**config.mk**
```make
export PLATFORM = asap7
export DESIGN_NAME = rho_rotate_flat
export DESIGN_NICKNAME = d
export VERILOG_FILES = /design/src/rtl/rho_rotate_if.sv /design/src/rtl/rho_rotate.sv /design/src/flat_wrapper.sv
export SDC_FILE = /design/constraint.sdc
export NUM_CORES = 2
export LEC_CHECK = 0
export BUFFER_PORTS_ARGS = -buffer_cell BUFx2_ASAP7_75t_R
export CAP_MARGIN = 0
export CORE_MARGIN = 0.5
export CORE_UTILIZATION = 29
export CORNER = BC
export DETAILED_ROUTE_END_ITERATION = 10
export GPL_TIMING_DRIVEN = 0
export PLACE_DENSITY_LB_ADDON = 0.1
export SLEW_MARGIN = 20
export SYNTH_ARGS = -nofsm -noshare
export SYNTH_HDL_FRONTEND = slang
export SYNTH_SLANG_ARGS = --single-unit
```
**constraint.sdc**
```tcl
# times in ps, capacitances in fF
create_clock -name clk -period 225 [get_ports clk]
set_input_delay 11.25 -clock clk [delete_from_list [all_inputs] [get_ports clk]]
set_output_delay 11.25 -clock clk [all_outputs]
set_load 1 [all_outputs]
```
**src/rtl/rho_rotate_if.sv**
```systemverilog
// Page-stream bundle between the theta stage, the rho rotator and its consumer.
// master drives pages in and takes rotated pages out; slave is the rotator.
interface rho_rotate_if;
  logic        start;
  logic        in_valid;
  logic [24:0] In;
  logic        Ready;
  logic        out_valid;
  logic [24:0] Out;
  logic [5:0]  page_index;
  logic        Done;

  modport master (
    output start, in_valid, In,
    input  Ready, out_valid, Out, page_index, Done
  );

  modport slave (
    input  start, in_valid, In,
    output Ready, out_valid, Out, page_index, Done
  );
endinterface

```
**src/rtl/rho_rotate.sv**
```systemverilog
// Keccak rho step: buffers 64 slice-pages of 25 lanes, then replays them with
// each lane rotated along z by its fixed offset.
module rho_rotate (
  input  logic         clk,
  input  logic         reset,
  rho_rotate_if.slave  bus
);

  localparam logic [1:0] S_IDLE = 2'd0;
  localparam logic [1:0] S_LOAD = 2'd1;
  localparam logic [1:0] S_ROT  = 2'd2;
  localparam logic [1:0] S_DONE = 2'd3;

  logic [1:0]  r_state;
  logic [5:0]  r_cnt;
  logic [24:0] r_page [64];
  logic [24:0] w_out;
  logic [5:0]  w_src;

  // Rho offsets indexed by lane l = x + 5y.
  function automatic logic [5:0] rho_off(input int l);
    case (l)
      0:  rho_off = 6'd0;
      1:  rho_off = 6'd1;
      2:  rho_off = 6'd62;
      3:  rho_off = 6'd28;
      4:  rho_off = 6'd27;
      5:  rho_off = 6'd36;
      6:  rho_off = 6'd44;
      7:  rho_off = 6'd6;
      8:  rho_off = 6'd55;
      9:  rho_off = 6'd20;
      10: rho_off = 6'd3;
      11: rho_off = 6'd10;
      12: rho_off = 6'd43;
      13: rho_off = 6'd25;
      14: rho_off = 6'd39;
      15: rho_off = 6'd41;
      16: rho_off = 6'd45;
      17: rho_off = 6'd15;
      18: rho_off = 6'd21;
      19: rho_off = 6'd8;
      20: rho_off = 6'd18;
      21: rho_off = 6'd2;
      22: rho_off = 6'd61;
      23: rho_off = 6'd56;
      24: rho_off = 6'd14;
      default: rho_off = 6'd0;
    endcase
  endfunction

  always_ff @(posedge clk or posedge reset) begin
    if (reset) begin
      r_state <= S_IDLE;
      r_cnt   <= 6'd0;
    end else begin
      case (r_state)
        S_IDLE: begin
          if (bus.start) begin
            r_state <= S_LOAD;
            r_cnt   <= 6'd0;
          end
        end
        S_LOAD: begin
          if (bus.in_valid) begin
            r_cnt <= r_cnt + 6'd1;
            if (r_cnt == 6'd63) r_state <= S_ROT;
          end
        end
        S_ROT: begin
          r_cnt <= r_cnt + 6'd1;
          if (r_cnt == 6'd63) r_state <= S_DONE;
        end
        S_DONE:  r_state <= S_IDLE;
        default: r_state <= S_IDLE;
      endcase
    end
  end

  // Page storage is data only; its contents after reset are irrelevant.
  always_ff @(posedge clk) begin
    if (r_state == S_LOAD && bus.in_valid) r_page[r_cnt] <= bus.In;
  end

  // Output page z takes lane l from stored page (z - r_l) mod 64.
  always_comb begin
    w_out = '0;
    w_src = '0;
    for (int l = 0; l < 25; l++) begin
      w_src    = r_cnt - rho_off(l);
      w_out[l] = r_page[w_src][l];
    end
  end

  assign bus.Ready      = (r_state == S_IDLE);
  assign bus.out_valid  = (r_state == S_ROT);
  assign bus.Done       = (r_state == S_DONE);
  assign bus.page_index = r_cnt;
  assign bus.Out        = (r_state == S_ROT) ? w_out : 25'd0;

endmodule

```
**src/flat_wrapper.sv**
```systemverilog
// flat-port wrapper written by rule: the top's interface ports become plain ports
module rho_rotate_flat 
  (clk, reset, bus_start, bus_in_valid, bus_In, bus_Ready, bus_out_valid, bus_Out, bus_page_index, bus_Done);
  rho_rotate_if bus_i ();
  input  logic clk;
  input  logic reset;
  input wire logic [$bits(bus_i.start)-1:0] bus_start;
  input wire logic [$bits(bus_i.in_valid)-1:0] bus_in_valid;
  input wire logic [$bits(bus_i.In)-1:0] bus_In;
  output wire logic [$bits(bus_i.Ready)-1:0] bus_Ready;
  output wire logic [$bits(bus_i.out_valid)-1:0] bus_out_valid;
  output wire logic [$bits(bus_i.Out)-1:0] bus_Out;
  output wire logic [$bits(bus_i.page_index)-1:0] bus_page_index;
  output wire logic [$bits(bus_i.Done)-1:0] bus_Done;
  assign bus_i.start = bus_start;
  assign bus_i.in_valid = bus_in_valid;
  assign bus_i.In = bus_In;
  assign bus_Ready = bus_i.Ready;
  assign bus_out_valid = bus_i.out_valid;
  assign bus_Out = bus_i.Out;
  assign bus_page_index = bus_i.page_index;
  assign bus_Done = bus_i.Done;
  rho_rotate u_core (.clk(clk), .reset(reset), .bus(bus_i));
endmodule
```
# Yosys cells after proc, flatten, opt, wreduce, memory -nomap -nowiden
# Memory sizes are Yosys's and may differ from the RTL's.
# Index checks and enable logic that the tools add are counted.
[totals] regBits=8 ramBits=1600 out_inout_bits=34 wordCells=52 mem_count=1
[memory_table] memory="u_core.r_page" depth=64 word_bits=25 rd=25 rd_clocked_by_memory_dff=0 write_ports=1 line_no="rho_rotate.sv:16" text="logic [24:0] r_page [64];"
[op_classes] addsub=25 eq_ne=8 muxes=11 n_reduce_logical=5
[op_table] operator="$sub A6 B6 Y6 const B" count=10
[op_table] operator="$sub A6 B5 Y6 const B" count=6
[op_table] operator="$mux W25" count=1
[op_table] operator="$sub A6 B4 Y6 const B" count=4
[op_table] operator="$pmux W6 S3" count=1
[op_table] operator="$mux W6" count=2
[op_table] operator="$sub A6 B2 Y6 const B" count=2
[op_table] operator="$mux W2" count=4
[op_table] operator="$pmux W2 S4" count=1
[op_table] operator="$add A6 B1 Y6 const B" count=1
[op_table] operator="$eq A6 B6 Y1 const B" count=1
[op_table] operator="$sub A6 B1 Y6 const B" count=1
[op_table] operator="$sub A6 B3 Y6 const B" count=1
[op_table] operator="$eq A2 B2 Y1 const B" count=2
[op_table] operator="$ne A2 B1 Y1 const B" count=2
[op_table] operator="$ne A2 B2 Y1 const B" count=2
[op_table] operator="$reduce_and A4 Y1" count=1
[op_table] operator="$reduce_and A3 Y1" count=1
[op_table] operator="$reduce_bool A3 Y1" count=1
[op_table] operator="$eq A2 B1 Y1 const B" count=1
[op_table] operator="$logic_not A2 Y1" count=1
[op_table] operator="$mux W1" count=2
[op_table] operator="$logic_and A1 B1 Y1" count=1

# Logic depth before layout (Yosys ltp)
[logic_depth] ltp_word=4 depth_mapped=12 depth_no_buf=7

# Worst setup path before layout
# OpenSTA, ideal clock, no wires.
[synth_timing] path_kind="register to output" startpoint="reg u_core.r_cnt[1], in the netlist u_core.bus.page_index[1]" endpoint="out bus_Out[13]" arrival_time_ps=242.0 required_ps=213.8 setup_slack_ps=-28.2 path_stages_with_launch=10 path_buffers=3 cell_sequence="DFFASRHQNx1 BUFx6f AND3x1 BUFx2 XNOR2x2 BUFx2 OR3x1 OA211x2 OR3x1 AO33x2"
[synth_between] elab_chain_len=3
[synth_rtl] item="from (decl)" line_no="rho_rotate.sv:15" text="logic [5:0] r_cnt;"
[synth_rtl] item="from (signal assigned)" line_no="rho_rotate.sv:66" text="r_cnt <= r_cnt + 6'd1;"
[synth_rtl] item="from (signal assigned)" line_no="rho_rotate.sv:71" text="r_cnt <= r_cnt + 6'd1;"
[synth_rtl] item="$sub A6 B5 Y6" line_no="rho_rotate.sv:90" text="w_src = r_cnt - rho_off(l);"
[synth_rtl] item="$mem_v2 Z64 W25"
[synth_rtl] item="$mux W25" line_no="rho_rotate.sv:99" text="assign bus.Out = (r_state == S_ROT) ? w_out : 25'd0;"
[synth_rtl] item="to (decl)" line_no="flat_wrapper.sv:12" text="output wire logic [$bits(bus_i.Out)-1:0] bus_Out;"
# Every way passes these cells.

# Worst setup path in the final report
[layout_timing] startpoint="reg u_core.r_cnt[0], in the netlist u_core.bus.page_index[0]" endpoint="out bus_Out[10]"
[layout_between] elab_chain_len=3
[layout_rtl] item="$sub A6 B2 Y6" line_no="rho_rotate.sv:90"
[layout_rtl] item="$mem_v2 Z64 W25"
[layout_rtl] item="$mux W25" line_no="rho_rotate.sv:99"
# Every way passes these cells.

==> results list <==
* Global-route total usage across every layer: 0.218
- In the final layout, the share of cells above drive strength 1 is 0.283.
- Clock tree synthesis inserted a total of 95 buffers.
- Synth Area per Inst: 0.125 µm²
- STA classifies the critical path startpoint as a flip-flop.
- From synthesis to final layout, the design area changed by 13.3%.
* Chip Height: about 62 µm
* Hold slack final: 8.43 ps
* HPWL after DPL: 50500 µm
* Final cycle utilization of the critical path: 2.14
* Biggest fanout along the worst timing path: 10
* Net count, final: 9281
- Of the synthesized area, sequential elements account for 0.428.
- Top FF cell, synth: DFFHQNx1_ASAP7_75t_R
* Hold violation total from the final report: 0
* Clock edge transition at the registers on the reported setup and hold paths: 15 ps
* Warning count from the yosys run: 1
- Clock Latency Late Sink: 107 ps
- Dividing the detail-routed wire length by the instance count gives 7.45 µm.
- Critical Path End Type: output port
- For this run, the detailed router's first-pass iteration total came to 6.
- Ranking of synthesized cells by area: DFFHQNx1_ASAP7_75t_R (43%), AO21x1_ASAP7_75t_R (14%), NOR2x1_ASAP7_75t_R (13%), OA211x2_ASAP7_75t_R (6.4%), BUFx2_ASAP7_75t_R (5.0%)
* Avg Vias per Cell: between 10 and 15
- Number of nets with antenna violations after routing: 0
- Max_slew headroom: 0.613
* Fraction of synthesized cell area taken by the top area cell type: 0.425
* Grt ovf: 0
* Setup clock skew after layout: ~17 ps
* Total chip power: 52.2 mW
- The first global-routing pass estimated 87300 µm of wire.
* Rows: 227
- Failing checks: setup timing
- Number of antenna repair diodes: 0
- The worst hold path passes through 5 cells.
- Number of max-capacitance violations reported: 0
* Launch point of the critical path: u_core.bus.page_index[0]$_DFFE_PP0P_
- H-Tree Depth: 3
- The startpoint identified for the worst register-to-register timing path is u_core.bus.page_index[1]$_DFFE_PP0P_.
- STA puts the critical path data arrival time at 471 ps.
- The detailed router finished its first iteration with 2841 violations.
- The number of cells on the worst reg-to-reg path is 11.
- Vias after detailed routing: 104000
- Chip width: 62.5 µm
* Via count of the first global-routing pass: 74300
* Final worst path period need: 482 ps
* Pin count of the biggest net entering global routing: 24
- Setup violations remaining at the end of the flow were counted as 1640.
- Required @ worst endpoint: about 210 ps
* Most used standard cell by instance count after synthesis: AO21x1_ASAP7_75t_R
- In the synthesized netlist the async set-or-reset flop fraction comes to 0.00498.
- The cell area that synthesis handed to floorplanning was around 1100 µm².
- Number of placed instances, taps included: about 9500
- Areal power density over the cells: 42000 nW/µm²
* Library cell with the largest summed area after synthesis: DFFHQNx1_ASAP7_75t_R
- Worst-case clock buffer depth: 4
* Pin slew with the least headroom to its limit: 124 ps
- Global placement routability congestion: 0.745
- DRC errors left: 0
* Static leakage: 866 nW
- After synthesis the netlist holds a flip-flop and latch count of 1608.
- The final layout contains routed wiring with a total length of 74500 µm.
* Buffer cell driving the clock tree root: BUFx16f_ASAP7_75t_R
- Counting instances in the post-synthesis netlist gives the leading cell types as AO21x1_ASAP7_75t_R (1776), NOR2x1_ASAP7_75t_R (1643), DFFHQNx1_ASAP7_75t_R (1600).
* Maximum frequency from static timing analysis: 2070 MHz
- Initial standard-cell utilization of the core: 0.291
- Number of distinct library cell variants in the gate-level netlist after synthesis: 42
- I/O pin count: 63
* Count of buffers from port buffering: 37
- Final Max Tran Viols: 0
* Worst hold path type: in2reg
- The setup check on the worst reg-to-reg path leaves a slack of -96 ps.
- Endpoint of the lowest-slack register-to-register path: u_core.r_page[23][18]$_DFFE_PP_
* Type of the worst setup path: reg2out
* Unrepaired setup endpoints after global routing: true
* Clock Sink Count: 1608
- Standard cell area after detailed placement: 1130 µm²
- Post-synthesis instance total: 8760
- In the post-route analysis, the smallest setup slack over all paths is -257 ps.
* Outcome: complete, but fails checks
- Non-filler instance count after layout: 10000
- Core area: 3770 µm²
- Maximum resistive drop on vdd: ~19 mV
* Summed area of non-filler cells in the final layout: 1240 µm²
* Clock tree from TritonCTS: done
- The die covers 3910 µm².
- Worst setup path endpoint: bus_Out[10]
- In this run the most critical hold path is launched from bus_In[5].
[through the flow]
step           utilization  setup WS (ps)  setup TNS (ps)
6_report             0.330           -257         -126449
5_1_grt              0.330           -254         -117496
4_1_cts              0.323           -247         -114394
3_5_place_dp         0.300           -203         -124125
3_3_place_gp         0.300           -206         -124492
2_1_floorplan            -          -18.3           -4842
[cell families after synthesis]
logic type / Yosys count / share of synthesized area
AND/OR/NAND/NOR: 2909 / 0.233
XOR/XNOR: 44 / 0.00643
buffers and inverters: 1426 / 0.0820
other: 1 / 0.0000399
flip-flops: 1608 / 0.428
AO/OA/AOI/OAI: 2772 / 0.251
[layer usage]
layer / wire length (µm) / vias up / track usage
M7: 52 / - / 0
M6: 318 / 12 / 0.00146
M5: 4970 / 169 / 0.0872
M4: 13500 / 1829 / 0.167
M3: 31600 / 11700 / 0.397
M2: 24000 / 60400 / 0.429
M1: - / 30100 / -
[flip-flops by register name, summed over array words and instances (netlist names)]
signal	cells
u_core.r_page	1600
u_core.bus.page_index	6
u_core.r_state	2
[worst max-delay path, cell delays in order (launching register included)]
cell                     delay (ps)
DFFASRHQNx1_ASAP7_75t_R          43
BUFx6f_ASAP7_75t_R               19
BUFx3_ASAP7_75t_R                25
BUFx4f_ASAP7_75t_R               30
BUFx6f_ASAP7_75t_R               30
OA211x2_ASAP7_75t_R              47
OR3x1_ASAP7_75t_R                32
AO32x1_ASAP7_75t_R               35
AO32x2_ASAP7_75t_R               37
BUFx3_ASAP7_75t_R                18
[layout by cell type, fill, tap and decap left out, types with 10 or more instances in the layout]
cell type and instances:
BUFx12f_ASAP7_75t_R 102, AND3x2_ASAP7_75t_R 28, AND3x1_ASAP7_75t_R 108, BUFx4f_ASAP7_75t_R 90
AND3x4_ASAP7_75t_R 11, OAI21x1_ASAP7_75t_R 65, AND4x1_ASAP7_75t_R 18, AND2x4_ASAP7_75t_R 16
AO221x1_ASAP7_75t_R 12, DFFHQNx1_ASAP7_75t_R 1600, AO32x1_ASAP7_75t_R 17, AO21x1_ASAP7_75t_R 1765
OR2x2_ASAP7_75t_R 47, OA222x2_ASAP7_75t_R 50, AO33x2_ASAP7_75t_R 10, INVx3_ASAP7_75t_R 12
BUFx2_ASAP7_75t_R 538, BUFx24_ASAP7_75t_R 97, INVx1_ASAP7_75t_R 559, NOR2x1_ASAP7_75t_R 1639
OR3x2_ASAP7_75t_R 23, AO21x2_ASAP7_75t_R 11, OA211x2_ASAP7_75t_R 605, NAND2x2_ASAP7_75t_R 18
OR3x1_ASAP7_75t_R 269, OAI22x1_ASAP7_75t_R 18, OA21x2_ASAP7_75t_R 158, XNOR2x2_ASAP7_75t_R 42
AND2x2_ASAP7_75t_R 155, OA22x2_ASAP7_75t_R 11, NAND2x1_ASAP7_75t_R 546, OR4x1_ASAP7_75t_R 15
AOI21x1_ASAP7_75t_R 23, BUFx3_ASAP7_75t_R 352, BUFx6f_ASAP7_75t_R 182
[report_power, final]
group | switching (mW) | internal [mW] | leakage, nW | total, mW
logic | 16.4 | 10.4 | 609 | 26.9
clock network | 4.44 | 6.72 | 52.9 | 11.2
registers | 1.07 | 13.1 | 204 | 14.2
[worst min path at each step]
stage / end
finish: u_core.r_page[53][5]$_DFFE_PP_
global route: u_core.r_page[53][17]$_DFFE_PP_
CTS: u_core.r_page[52][6]$_DFFE_PP_
detailed placement: u_core.r_state[0]$_DFFE_PP0P_
global placement: u_core.r_state[0]$_DFFE_PP0P_
floorplan: u_core.bus.page_index[0]$_DFFE_PP0P_
[cell type report]
| type | instances | area, µm² |
|---|---|---|
| Clock inverter | 20 | 1.84 |
| Buffer | 855 | 96.2 |
| Fill cell | 17700 | 2520 |
| Inverter | 567 | 25.1 |
| Clock buffer | 149 | 50.6 |
| Sequential cell | 1608 | 470 |
| Tap cell | 683 | 19.9 |
| Multi-Input combinational cell | 5725 | 542 |
| Tie cell | 8 | 0.350 |
| Timing Repair Buffer | 392 | 36.9 |
[timing repair]
action | in CTS | in global routing
cloned | 4 | 8
endpoints found under the hold margin | 1544 | 0
hold buffers | 120 | 0
gates resized for setup | 507 | 358
pin swaps | 116 | 125
setup buffers | 90 | 133
setup endpoints to repair | 1642 | 1640
(Power assumes the default switching activity.)
